[config.mk]
export PLATFORM = asap7
export DESIGN_NAME = mem_port_arbiter
export DESIGN_NICKNAME = d
export VERILOG_FILES = /design/src/rtl/mem_port_arbiter.sv
export SDC_FILE = /design/constraint.sdc
export NUM_CORES = 1
export LEC_CHECK = 0
export ABC_CLOCK_PERIOD_IN_PS = 340
export BUFFER_PORTS_ARGS = -buffer_cell BUFx3_ASAP7_75t_R
export CAP_MARGIN = 15
export CELL_PAD_IN_SITES_DETAIL_PLACEMENT = 1
export CELL_PAD_IN_SITES_GLOBAL_PLACEMENT = 1
export CORE_MARGIN = 2
export CORE_UTILIZATION = 34
export CORNER = TC
export DETAILED_ROUTE_END_ITERATION = 6
export PLACE_DENSITY_LB_ADDON = 0.1
export SYNTH_ARGS = -nofsm -noshare
export SYNTH_HDL_FRONTEND = slang
export SYNTH_SLANG_ARGS = --single-unit
[constraint.sdc]
# times in ps, capacitances in fF
create_clock -name clk -period 340 [get_ports clk]
set_input_delay 51 -clock clk [delete_from_list [all_inputs] [get_ports clk]]
set_output_delay 51 -clock clk [all_outputs]
set_load 2 [all_outputs]
[src/rtl/mem_port_arbiter.sv]
// Arbitrates the single external memory port between the I-cache refill side and the
// D-side load-store path: pick owner, issue request, count read beats, complete.
module mem_port_arbiter #(
    parameter int ADDR_WIDTH = 32,
    parameter int DATA_WIDTH = 32,
    parameter int BURST_LEN  = 4,
    parameter int MAX_WAIT   = 8
) (
    input  logic                  clk,
    input  logic                  rst_n,
    input  logic                  i_flush,
    input  logic                  i_i_req,
    input  logic [ADDR_WIDTH-1:0] i_i_addr,
    output logic                  o_i_grant,
    output logic                  o_i_rdata_valid,
    output logic [DATA_WIDTH-1:0] o_i_rdata,
    output logic                  o_i_done,
    input  logic                  i_d_req,
    input  logic                  i_d_we,
    input  logic [ADDR_WIDTH-1:0] i_d_addr,
    input  logic [DATA_WIDTH-1:0] i_d_wdata,
    output logic                  o_d_grant,
    output logic                  o_d_rdata_valid,
    output logic [DATA_WIDTH-1:0] o_d_rdata,
    output logic                  o_d_done,
    output logic                  o_mem_req_valid,
    input  logic                  i_mem_req_ready,
    output logic [ADDR_WIDTH-1:0] o_mem_addr,
    output logic                  o_mem_we,
    output logic [DATA_WIDTH-1:0] o_mem_wdata,
    input  logic                  i_mem_rdata_valid,
    input  logic [DATA_WIDTH-1:0] i_mem_rdata
);
    localparam int CW = $clog2(BURST_LEN) + 1;
    localparam int WW = $clog2(MAX_WAIT + 1);
    localparam logic [CW-1:0] LAST_BEAT = CW'(BURST_LEN - 1);
    localparam logic [WW-1:0] WAIT_MAX  = WW'(MAX_WAIT);

    typedef enum logic [1:0] {IDLE, ISSUE, BURST, DRAIN} state_t;
    typedef enum logic {OWN_I, OWN_D} owner_t;

    state_t                state_q, state_d;
    owner_t                owner_q, owner_d;
    logic                  we_q, we_d;
    logic [ADDR_WIDTH-1:0] addr_q, addr_d;
    logic [DATA_WIDTH-1:0] wdata_q, wdata_d;
    logic [CW-1:0]         beat_cnt_q, beat_cnt_d;
    logic [WW-1:0]         wait_cnt_q, wait_cnt_d;

    logic d_live;
    logic d_flush;
    logic fwd;

    always_ff @(posedge clk) begin
        if (!rst_n) begin
            state_q    <= IDLE;
            owner_q    <= OWN_I;
            we_q       <= 1'b0;
            addr_q     <= '0;
            wdata_q    <= '0;
            beat_cnt_q <= '0;
            wait_cnt_q <= '0;
        end else begin
            state_q    <= state_d;
            owner_q    <= owner_d;
            we_q       <= we_d;
            addr_q     <= addr_d;
            wdata_q    <= wdata_d;
            beat_cnt_q <= beat_cnt_d;
            wait_cnt_q <= wait_cnt_d;
        end
    end

    always_comb begin
        state_d         = state_q;
        owner_d         = owner_q;
        we_d            = we_q;
        addr_d          = addr_q;
        wdata_d         = wdata_q;
        beat_cnt_d      = beat_cnt_q;
        wait_cnt_d      = wait_cnt_q;
        o_i_grant       = 1'b0;
        o_i_rdata_valid = 1'b0;
        o_i_rdata       = '0;
        o_i_done        = 1'b0;
        o_d_grant       = 1'b0;
        o_d_rdata_valid = 1'b0;
        o_d_rdata       = '0;
        o_d_done        = 1'b0;
        o_mem_req_valid = 1'b0;
        o_mem_addr      = '0;
        o_mem_we        = 1'b0;
        o_mem_wdata     = '0;
        d_live          = i_d_req && !i_flush;
        d_flush         = (owner_q == OWN_D) && i_flush;
        fwd             = 1'b0;

        unique case (state_q)
            IDLE: begin
                if (i_i_req && (wait_cnt_q == WAIT_MAX || !d_live)) begin
                    owner_d = OWN_I;
                    addr_d  = i_i_addr;
                    we_d    = 1'b0;
                    wdata_d = '0;
                    state_d = ISSUE;
                end else if (d_live) begin
                    owner_d = OWN_D;
                    addr_d  = i_d_addr;
                    we_d    = i_d_we;
                    wdata_d = i_d_we ? i_d_wdata : '0;
                    state_d = ISSUE;
                    if (i_i_req) wait_cnt_d = wait_cnt_q + 1'b1;
                end
            end
            ISSUE: begin
                // A flushed D request is withdrawn unless memory takes it this very cycle.
                if (d_flush && !i_mem_req_ready) begin
                    state_d = IDLE;
                end else begin
                    o_mem_req_valid = 1'b1;
                    o_mem_addr      = addr_q;
                    o_mem_we        = we_q;
                    o_mem_wdata     = wdata_q;
                    if (i_mem_req_ready) begin
                        beat_cnt_d = '0;
                        if (owner_q == OWN_I) begin
                            o_i_grant  = 1'b1;
                            wait_cnt_d = '0;
                            state_d    = BURST;
                        end else begin
                            o_d_grant = 1'b1;
                            if (we_q) begin
                                o_d_done = 1'b1;
                                state_d  = IDLE;
                            end else begin
                                state_d = i_flush ? DRAIN : BURST;
                            end
                        end
                    end
                end
            end
            BURST, DRAIN: begin
                fwd = (state_q == BURST) && !d_flush;
                if (state_q == BURST && d_flush) state_d = DRAIN;
                if (i_mem_rdata_valid) begin
                    beat_cnt_d = beat_cnt_q + 1'b1;
                    if (beat_cnt_q == LAST_BEAT) state_d = IDLE;
                    if (fwd && owner_q == OWN_I) begin
                        o_i_rdata_valid = 1'b1;
                        o_i_rdata       = i_mem_rdata;
                        o_i_done        = (beat_cnt_q == LAST_BEAT);
                    end else if (fwd) begin
                        o_d_rdata_valid = 1'b1;
                        o_d_rdata       = i_mem_rdata;
                        o_d_done        = (beat_cnt_q == LAST_BEAT);
                    end
                end
            end
            default: state_d = IDLE;
        endcase
    end
endmodule

======== Yosys cells after proc, flatten, opt, wreduce, memory -nomap -nowiden ========
Index checks and enable logic that the tools add are counted.
storage, ports and cells
  bits in registers ....................... 75
cells by class
  equality and inequality tests ........... 14
  reductions and logical operators ........ 21
  add/sub/neg operators ................... 2
  mux-type cells .......................... 72
  bitwise gates (word level) .............. 1
operators by type and width
  operator                                       number
  two-way mux 32 bit                             16
  two-way mux 1 bit                              34
  two-way mux 4 bit                              6
  two-way mux 2 bit                              9
  != test 2 bit, second input constant           7
  two-way mux 3 bit                              3
  case mux 4 bit (2 select lines)                1
  logical AND 1 bit                              7
  AND reduction 7 bit                            1
  != test 3 bit, second input constant           2
  case mux 2 bit (3 select lines)                1
  case mux 3 bit (2 select lines)                1
  nonzero test 2 bit                             3
  adder 4 x 1 -> 4 bit, second input constant    1
  == test 2 bit, second input constant           2
  == test 4 bit, second input constant           1
  zero test 1 bit                                4
  AND reduction 2 bit                            2
  AND reduction 4 bit                            1
  adder 3 x 1 -> 3 bit, second input constant    1
  == test 3 x 2 -> 1 bit, second input constant  1
  == test 2 x 1 -> 1 bit, second input constant  1
  zero test 2 bit                                1
  case mux 1 bit (2 select lines)                1
  3 further kinds                                3

======== Depth between registers and ports, before layout ========
Gate-level depths: netlist of run 1.
  depth after elaboration ................. 7
  gate-level depth with buffers ........... 7
  depth with buffers taken out ............ 5

======== Worst setup path before layout of run 1 ========
Ideal clock, no wire load.
  path kind ............................... reg-to-output
  start point ............................. register state_q[0]
  end point ............................... output o_mem_addr[0]
  arrival ................................. 221.1 ps
  required time ........................... 289.0 ps
  path slack .............................. 67.9 ps
  stages on the path, launching flop included .. 7
  path through ............................ DFFHQNx1 -> INVx1 -> AND2x2 -> OAI21x1 -> BUFx3 -> BUFx3 -> NOR2x1
on the way
  longest elaborated chain between the ends .. 2
ends and longest elaborated chain
  item                    RTL line  text
  from (decl)             42        state_t state_q, state_d;
  from (signal assigned)  64        state_q <= state_d;
  == test 2 x 1 -> 1 bit  98        unique case (state_q)
  two-way mux 32 bit      98
  to (decl)               28        output logic [ADDR_WIDTH-1:0] o_mem_addr,
No other way between the ends.

======== Final worst setup path of run 1 ========
  start point ............................. register state_q[1]
  end point ............................... output o_d_rdata[13]
on the way
  longest elaborated chain between the ends .. 6
  elaborated cells on any way between the ends .. 9
  those cells by class .................... eq/ne: 2; mux: 4; reduce/logical: 3
ends and longest elaborated chain
  item                                                            RTL line  text
  == test 2 bit                                                   98, 143
  logical AND 1 bit                                               143       fwd = (state_q == BURST) && !d_flush;
  two-way mux 32 bit / logical AND 1 bit (equally long branches)  152, 148
  two-way mux 32 bit                                              148       if (fwd && owner_q == OWN_I) begin
  two-way mux 32 bit                                              145       if (i_mem_rdata_valid) begin
  two-way mux 32 bit (*)                                          98
  to (decl)                                                       24        output logic [DATA_WIDTH-1:0] o_d_rdata,
Every way passes the cells marked *; elsewhere a longest branch is shown, timed or not.

==> results of run 1 <==
-- placed cells by master, fill, tap and decap left out, types with 6 or more instances in the layout --
master,netlist,routed
INVx1,77,76
AND2x2,72,70
BUFx3,9,281
AO32x1,23,23
BUFx2,33,28
NOR2x1,71,66
AO221x2,30,30
OA21x2,11,11
AND3x1,42,42
AO21x1,6,6
BUFx6f,4,8
DFFHQNx1,75,75
BUFx4,0,9
AND4x1,34,33
AO32x2,10,10
-- power by group --
part / switching, mW / leakage, nW / internal, mW / total (mW)
registers: 0.0166 / 16.7 / 0.295 / 0.312
clock network: 0.104 / 4.27 / 0.174 / 0.279
logic: 0.123 / 85.8 / 0.131 / 0.254
-- kinds of logic (layout without fill, tap and decap cells) --
group,after synthesis,after routing,share of synthesized area (%)
and+or+nand+nor,234,234,33.8
AOI/OAI and AO/OA,94,94,19.4
DFF,75,75,34.8
buffers and inverters,127,418,12.0
-- through the flow --
stage          TNS, ps  cells  hold WS, ps  power, mW  setup slack (ps)
6_report         -61.0    919         4.58      0.844             -4.51
2_1_floorplan        0    530         58.0      0.473              67.9
4_1_cts           -153    896       0.0324      0.826             -5.11
5_1_grt           -903    919         1.04      0.867             -17.2
3_3_place_gp         0    860         70.9      0.537              41.4
3_5_place_dp         0    860         71.4      0.539              41.1
-- cells in the mapped netlist --
cell       n
BUFx4f     3
INVx2      1
AND4x2     2
AO221x1    3
AO21x1     6
NAND2x2    1
AND3x1    42
INVx1     77
DFFHQNx1  75
AO32x2    10
OA33x2     1
AO32x1    23
AND2x2    72
NAND2x1    5
AOI21x1    2
BUFx6f     4
NOR3x1     1
AND4x1    34
BUFx2     33
BUFx3      9
OR3x1      1
OR4x1      1
AO221x2   30
OR2x2      2
AO21x2     1
AND2x4     2
OAI22x1    1
OAI21x1    3
OA21x2    11
NOR2x1    71
OA211x2    3
-- sequential cells by signal (all words and copies together), names as in the netlist --
register and count:
addr_q 32, beat_cnt_q 3, owner_q 1, state_q 2, wait_cnt_q 4, wdata_q 32, we_q 1
-- repair_timing --
action / CTS / global route
hold buffers: 13 / 14
endpoints found under the hold margin: 13 / 14
gates resized for setup: 12 / 24
pin swaps: 0 / 1
gates cloned: 3 / 2
setup endpoints to repair: 134 / 130
setup buffers: 4 / 7
-- worst max-delay path, stage by stage, from the launching register on --
cell and delay, ps:
DFFHQNx1 66, INVx1 19, AND2x2 26, AND4x2 45, BUFx6f 28, AND2x2 23, BUFx3 19
-- layer usage --
| layer | GRT usage, % | wire [microns] |
|---|---|---|
| M5 | 4.45 | 219 |
| M2 | 17.3 | 842 |
| M6 | 0 | 0 |
| M4 | 6.53 | 368 |
| M3 | 15.8 | 1010 |
| M7 | 0 | 0 |
-- worst max-delay path by stage --
stage | slack [ps] | startpoint | end
finish | -5 | state_q[1]$_SDFFE_PN0P_ | o_d_rdata[13]
global route | -17 | state_q[1]$_SDFFE_PN0P_ | o_d_rdata[13]
CTS | -5 | state_q[0]$_SDFFE_PN0P_ | o_mem_wdata[2]
detailed placement | 41 | owner_q$_SDFFE_PN0P_ | o_mem_addr[12]
global placement | 41 | owner_q$_SDFFE_PN0P_ | o_mem_wdata[31]
floorplan | 68 | state_q[0]$_SDFFE_PN0P_ | o_mem_addr[0]
-- layout make-up --
| cell class | count | area [sq um] | share of cell area [%] |
|---|---|---|---|
| inverter | 78 | 3.44 | 3.63 |
| timing repair buffer | 324 | 29.8 | 31.4 |
| multi-input combinational | 328 | 33.9 | 35.8 |
| sequential | 75 | 21.9 | 23.1 |
| clock buffer | 15 | 2.86 | 3.01 |
| tap | 98 | 2.86 | 3.01 |
| clock inverter | 1 | 0.102 | 0.108 |
==> results.ini, run 1 <==
[cts]
htreeDepth=3
cts_buffer_depth=2
cts-root-buf=BUFx4
clkLatencyLatePin_ps=65
clk_pin_slew_worst_paths_ps=26
numCtsBuffers=9
cts_tree=built
cts.sinks=75

[critical_path]
reg2reg_to=addr_q[30]$_SDFFE_PN0P_
reg2reg_depth=7
criticalPathCategory=flip-flop to output pin
cp-end-kind=output pin
cp.required_ps=289
arrival_ps=294
start_kind=flip-flop
critPathMaxFanout=17
rrSetupSlack_ps=31
worstReg2RegStart=state_q[1]$_SDFFE_PN0P_

[grt]
grt_start_max_net_pins=67
grt_pass1_wl_microns=3450
grt_overflow=0
track_usage_pct=8.88
grt_pass1_vias=5881

[placement]
dp_hpwl_microns=1800
placed_area_sq_um=86.5
port_buffers=271
routabilityCongestion=0.565

[final_layout]
final_layout_size_suffix_gt1_share_pct=58.8
nets=952
n_fill_cell=1325
area_growth_pct=50.7
antenna-diode-count=0
final_area_sq_um=94.8
fin_util_pct=53.1

[timing]
rsz0062_at_grt=yes
setup_viol=27
max_freq_ghz=2.90
worst_pin_slew_ps=145
min_period_ps=345
slew_viol_final=0
slew_headroom_pct=54.6
fin_worst_skew_ps=4.01
final_hold_viol_count=0
setup_slack_ps=-4.51
min_period_over_period_pct=101

[power]
leakagePower_nw=107
ir_drop_v=0.00285
powerDensity_nw_per_um2=8900

[drt]
first_pass_iters=4
first_iter_violations=157
ant_nets=0
drc=0
vias=6241
avgRoutedWirePerCell_microns=2.65
routed_via_density=6.79
wl_microns=2440

[synthesis]
syn-num-nets=666
synth_top_area_share_pct=34.8
yosys.area.top_type=DFFHQNx1
netlist_area_sq_um=62.9
synth_area_per_cell_sq_um=0.119
ys_types=31
ys_ff_latch=75
yosys-top-cells-area=DFFHQNx1 35%, AND2x2 10%, NOR2x1 9.9%
ys.warnings.count=1
synth-seq-area-share_pct=34.8
netlist_instances=530

[hold_path]
hp-start=i_d_wdata[29]
hold_path_depth=2
hp-class=input pin to flip-flop
whs_endpoint=wdata_q[29]$_SDFFE_PN0P_

[floorplan]
ios=272
die_width_microns=17.6
die-area_sq_um=310
core_area_sq_um=179
initial_core_util_pct=35.2
rows=49
die_y_microns=17.6

[flow_run]
cap_violations=0

[status]
violations=negative setup slack
run_status=complete, but fails checks

Note: power is estimated with default switching activity, not from simulation.
==> run 2, diff against run 1 <==
--- a/config.mk
+++ b/config.mk
@@ -5,9 +5,8 @@
 export SDC_FILE = /design/constraint.sdc
 export NUM_CORES = 1
 export LEC_CHECK = 0
-export ABC_CLOCK_PERIOD_IN_PS = 340
+export ABC_CLOCK_PERIOD_IN_PS = 385
 export BUFFER_PORTS_ARGS = -buffer_cell BUFx3_ASAP7_75t_R
-export CAP_MARGIN = 15
 export CELL_PAD_IN_SITES_DETAIL_PLACEMENT = 1
 export CELL_PAD_IN_SITES_GLOBAL_PLACEMENT = 1
 export CORE_MARGIN = 2
==> constraint.sdc (replaced) <==
# times in ps, capacitances in fF
create_clock -name clk -period 385 [get_ports clk]
set_input_delay 57.75 -clock clk [delete_from_list [all_inputs] [get_ports clk]]
set_output_delay 57.75 -clock clk [all_outputs]
set_load 2 [all_outputs]
==> results.ini, run 2 (synthesis results as in run 1) <==
[status]
run_status=finished, final reports clean

[drt]
vias=5921
first_pass_iters=4
wl_m4_microns=350
wl_m3_microns=966
avgRoutedWirePerCell_microns=2.61
first_iter_violations=143
wl_microns=2290
routedLengthm2_microns=786
ant_nets=0
drc=0
routed_via_density=6.74

[placement]
placed_area_sq_um=86.4
dp_hpwl_microns=1790
port_buffers=271
routabilityCongestion=0.569

[final_layout]
reg_top3=addr_q x32, wdata_q x32, wait_cnt_q x4
layout_common_cells=279 x BUFx3, 75 x INVx1, 75 x DFFHQNx1
final_area_sq_um=89.8
final_layout_size_suffix_gt1_share_pct=56.5
area_growth_pct=42.7
layout_commonest_cell=BUFx3
antenna-diode-count=0
n_fill_cell=1285
nets=912

[critical_path]
critical_path.top_delay_family=buffers and inverters
criticalPathCategory=flip-flop to output pin
rrSetupSlack_ps=104
startpoint=state_q[1]$_SDFFE_PN0P_
crit_slowest_cell=DFFHQNx1
cp-end-kind=output pin
start_kind=flip-flop
cp.required_ps=327
worstReg2RegStart=state_q[1]$_SDFFE_PN0P_
critPathMaxFanout=33
arrival_ps=308
worst_path_largest_cell_delay_ps=58
crit_chain=BUFx3 > AND2x4 > OAI21x1 > BUFx10 > NOR2x1 > BUFx3
critPathMostFrequentCell=BUFx3
crit_buf_inv=3

[power]
p_switching_mw=0.215
leakagePower_nw=97.3
powerDensity_nw_per_um2=7320
p_int_mw=0.443
seq_power_share_pct=41.9
p_sw_share_pct=32.6
power_frac_clock_pct=28.6
power.share.combinational_pct=29.5
ir_drop_v=0.00233

[timing]
min_period_ps=366
worst_pin_slew_ps=133
setup_viol=0
max_freq_ghz=2.73
slew_headroom_pct=58.4
rsz0062_at_grt=no
final_hold_viol_count=0
min_period_over_period_pct=95.0
tns_ps=0
fin_worst_skew_ps=5.04
slew_viol_final=0

[cts]
cts.sinks=75
htreeDepth=3
numCtsBuffers=9
clkLatencyLatePin_ps=67
cts_tree=built
clk_pin_slew_worst_paths_ps=30
cts_buffer_depth=2
cts-root-buf=BUFx4

[grt]
grt_overflow=0
track_usage_pct=8.60
grt_start_max_net_pins=84
grt_pass1_vias=5714
grt_pass1_wl_microns=3340

[floorplan]
ios=272
die-area_sq_um=310
initial_core_util_pct=35.2
rows=49
core_area_sq_um=179
die_width_microns=17.6
die_y_microns=17.6

[hold_path]
hp-start=i_d_wdata[10]
hp-class=input pin to flip-flop

[flow_run]
cap_violations=0

run 2: changes by cell type in the layout (fill, tap and decap cells not counted), moves of 2 or more:
| cell | delta |
|---|---|
| BUFx3 | -2 |
| BUFx6f | -5 |
| CKINVDCx6p67 | +2 |
| BUFx24 | -3 |
| NOR2x2 | -2 |
| BUFx2 | -27 |
| BUFx12f | -5 |
| NOR2x1 | +2 |
run 2: power by group through the flow:
stage / logic, mW / registers [mW] / clock network (mW)
global route: 0.204 / 0.277 / 0.199
global placement: 0.187 / 0.285 / 0
finish: 0.194 / 0.275 / 0.188
detailed placement: 0.190 / 0.286 / 0
floorplan: 0.134 / 0.284 / 0
CTS: 0.190 / 0.276 / 0.191
run 2: cell type report:
| type | count | area (sq um) | area share, % |
|---|---|---|---|
| repair buffers | 284 | 25.1 | 28.0 |
| flip-flops and latches | 75 | 21.9 | 24.4 |
| clock inverters | 5 | 1.21 | 1.35 |
| clock buffers | 11 | 1.56 | 1.74 |
| inverters | 78 | 3.46 | 3.85 |
| well taps | 98 | 2.86 | 3.18 |
| multi-input cells | 328 | 33.7 | 37.6 |
run 2: final timing paths:
check / endpoint / cells past startpoint
max: o_mem_addr[23] / 6
min reg2reg: wdata_q[0]$_SDFFE_PN0P_ / 2
min: wdata_q[10]$_SDFFE_PN0P_ / 2
max reg2reg: wdata_q[23]$_SDFFE_PN0P_ / 5
run 2: timing repair:
| item | 4_1_cts | 5_1_grt |
|---|---|---|
| hold buffers | 0 | 1 |
| endpoints found under the hold margin | 0 | 1 |
| resized for setup | 0 | 8 |
| endpoints found under the setup margin | 0 | 46 |
| setup buffers | 0 | 3 |
run 2: metrics by stage:
step	total power [mW]	utilization [%]	instances	hold WS (ps)	worst slack [ps]
after floorplan	0.418	-	530	64.7	106
after global placement	0.473	48.4	859	71.0	88.7
after detailed placement	0.476	48.4	859	71.9	88.8
after CTS	0.657	49.9	875	2.96	11.4
after global routing	0.680	50.3	879	0.173	4.03
final	0.657	50.3	879	4.98	19.3
run 2: worst register-to-register path: stages (launching register included):
cell	delay, ps
DFFHQNx1	58
BUFx3	30
AND2x4	26
AND2x4	22
AND4x2	77
AO32x2	56
run 2: per-layer routing:
metal	vias up	track usage, %
M1	2309	-
M3	431	15.7
M7	-	0
M4	157	6.18
M6	0	0
M2	3022	16.8
M5	2	3.83
==> run 3, diff against run 2 <==
--- a/config.mk
+++ b/config.mk
@@ -5,12 +5,13 @@
 export SDC_FILE = /design/constraint.sdc
 export NUM_CORES = 1
 export LEC_CHECK = 0
+export ABC_AREA = 1
 export ABC_CLOCK_PERIOD_IN_PS = 385
 export BUFFER_PORTS_ARGS = -buffer_cell BUFx3_ASAP7_75t_R
 export CELL_PAD_IN_SITES_DETAIL_PLACEMENT = 1
 export CELL_PAD_IN_SITES_GLOBAL_PLACEMENT = 1
 export CORE_MARGIN = 2
-export CORE_UTILIZATION = 34
+export CORE_UTILIZATION = 36
 export CORNER = TC
 export DETAILED_ROUTE_END_ITERATION = 6
 export PLACE_DENSITY_LB_ADDON = 0.1
==> results.ini, run 3 <==
[final_layout]
area_growth_pct=37.6
layout_common_cells=282 x BUFx3, 119 x AND2x2, 108 x AOI21x1
area.sequential_sq_um=21.9
n_fill_cell=1505
multi_input_area_sq_um=45.1
final_layout_size_suffix_gt1_share_pct=50.5
reg_top3=addr_q x32, wdata_q x32, wait_cnt_q x4
layout_commonest_cell=BUFx3
final_area_sq_um=101
nets=1029
antenna-diode-count=0

[placement]
port_buffers=271
routabilityCongestion=0.551
placed_area_sq_um=98.4
preCtsSetupSlack_ps=73.4
dp_hpwl_microns=1960

[timing]
fin_worst_skew_ps=3.90
worst_pin_slew_ps=182
setup_viol=0
slew_headroom_pct=43.0
final_hold_viol_count=0
setup_slack_ps=13.2
rsz0062_at_grt=no
tns_ps=0
max_freq_ghz=2.69
min_period_ps=372
min_period_over_period_pct=96.6
slew_viol_final=0

[flow_run]
cap_violations=0

[drt]
wl_microns=2380
first_iter_violations=96
routed_via_density=6.16
avgRoutedWirePerCell_microns=2.37
vias=6167
ant_nets=0
first_pass_iters=4
drc=0

[cts]
clkLatencyLatePin_ps=65
cts_buffer_depth=2
cts_tree=built
clk_pin_slew_worst_paths_ps=26
postCtsHoldBufs=0
numCtsBuffers=9
cts.sinks=75
htreeDepth=3
cts-root-buf=BUFx4

[synthesis]
synthSimpleGateAreaFrac_pct=37.6
synth-seq-area-share_pct=29.7
synth-compound-area-share_pct=22.6
synth_comb_area_leader=simple AND/OR/NAND/NOR gates
synth-adder-area-share_pct=0
ys_ff_latch=75
synth_xor_area_share_pct=0
ys_types=21
synth_area_per_cell_sq_um=0.115
netlist_area_sq_um=73.7
dominantRegCellSynth=DFFHQNx1
ys.warnings.count=1
synthTopCellsByCount=133 x AND2x2, 108 x AOI21x1, 82 x INVx1
netlist_instances=639
yosys.area.top_type=DFFHQNx1
syn-num-nets=775
synth_most_common_cell=AND2x2
synthArstFlopShare_pct=0
yosys-top-cells-area=DFFHQNx1 30%, AOI21x1 17%, AND2x2 16%
synth_top_area_share_pct=29.7

[floorplan]
die-area_sq_um=335
initial_core_util_pct=36.9
die_width_microns=18.3
rows=52
die_y_microns=18.3
ios=272
core_area_sq_um=199

[critical_path]
crit_chain=INVx2 > NAND2x2 > AOI21x1 > BUFx6f > AND2x4 > BUFx3
critPathMaxFanout=39
cp-end-kind=output pin
start_kind=flip-flop
arrival_ps=314
crit_slowest_cell=DFFHQNx1
worst_path_largest_cell_delay_ps=70
cp.required_ps=327
criticalPathCategory=flip-flop to output pin

[hold_path]
hp-class=input pin to flip-flop

[power]
p_total_mw=0.732
seq_power_share_pct=38.7
power_frac_clock_pct=23.6
powerDensity_nw_per_um2=7220
p_switching_mw=0.263
p_sw_share_pct=35.9
ir_drop_v=0.00211
power.share.combinational_pct=37.7
p_int_mw=0.469
leakagePower_nw=108

[grt]
grt_pass1_vias=6227
grt_pass1_wl_microns=3600
grt_overflow=0
grt_start_max_net_pins=40
track_usage_pct=8.48

[status]
run_status=finished, final reports clean

[run 3: final cells by class]
| type | count | area share (%) |
|---|---|---|
| repair buffers | 288 | 25.2 |
| clock buffers | 11 | 1.54 |
| clock inverters | 4 | 0.360 |
| well taps | 104 | 2.99 |
| multi-input cells | 433 | 44.5 |
| flip-flops and latches | 75 | 21.6 |
| inverters | 86 | 3.83 |
[run 3: what timing repair did]
| item | 4_1_cts | 5_1_grt |
|---|---|---|
| setup endpoints to repair | 17 | 101 |
| pin swaps | 0 | 1 |
| resized for setup | 1 | 20 |
| setup buffers | 0 | 1 |
[run 3: worst max-delay path, delay by kind of cell (launching register included)]
kind            cells  cell delay (ps)
flops               1               70
buf+inv             3               67
simple gates        2               64
compound gates      1               18
[run 3: metrics by stage]
stage / instances / hold WS, ps / utilization [%]
6_report: 1001 / 10.5 / 50.8
5_1_grt: 1001 / 5.06 / 50.8
4_1_cts: 1000 / 7.74 / 50.3
3_5_place_dp: 985 / 66.5 / 49.4
3_3_place_gp: 985 / 66.0 / 49.4
2_1_floorplan: 639 / 64.4 / -
[run 3: path summary, 6_finish.rpt]
check | slack, ps | from | cells after the start | end
max reg2reg | 81 | state_q[0]$_SDFFE_PN0P_ | 7 | addr_q[12]$_SDFFE_PN0P_
max | 13 | state_q[0]$_SDFFE_PN0P_ | 6 | o_mem_addr[3]
min | 10 | i_d_addr[14] | 3 | addr_q[14]$_SDFFE_PN0P_
min reg2reg | 66 | addr_q[24]$_SDFFE_PN0P_ | 2 | addr_q[24]$_SDFFE_PN0P_
[run 3: cells by family (layout without fill, tap and decap cells)]
group,after synthesis,after routing
AOI/OAI and AO/OA,152,152
buffers and inverters,131,389
and+or+nand+nor,281,281
DFF,75,75
[run 3: power groups by stage]
| stage | logic [mW] | clock network [mW] | registers (mW) |
|---|---|---|---|
| finish | 0.276 | 0.173 | 0.283 |
| floorplan | 0.199 | 0 | 0.291 |
| CTS | 0.273 | 0.177 | 0.283 |
| detailed placement | 0.272 | 0 | 0.293 |
| global placement | 0.268 | 0 | 0.293 |
| global route | 0.291 | 0.184 | 0.285 |
[run 3: per-layer routing]
layer	routed length, microns	global-route usage (%)	vias to the layer above
M7	0	0	-
M6	0	0	0
M5	206	4.71	0
M4	323	6.13	142
M3	917	13.8	369
M2	929	17.7	3162
M1	-	-	2494
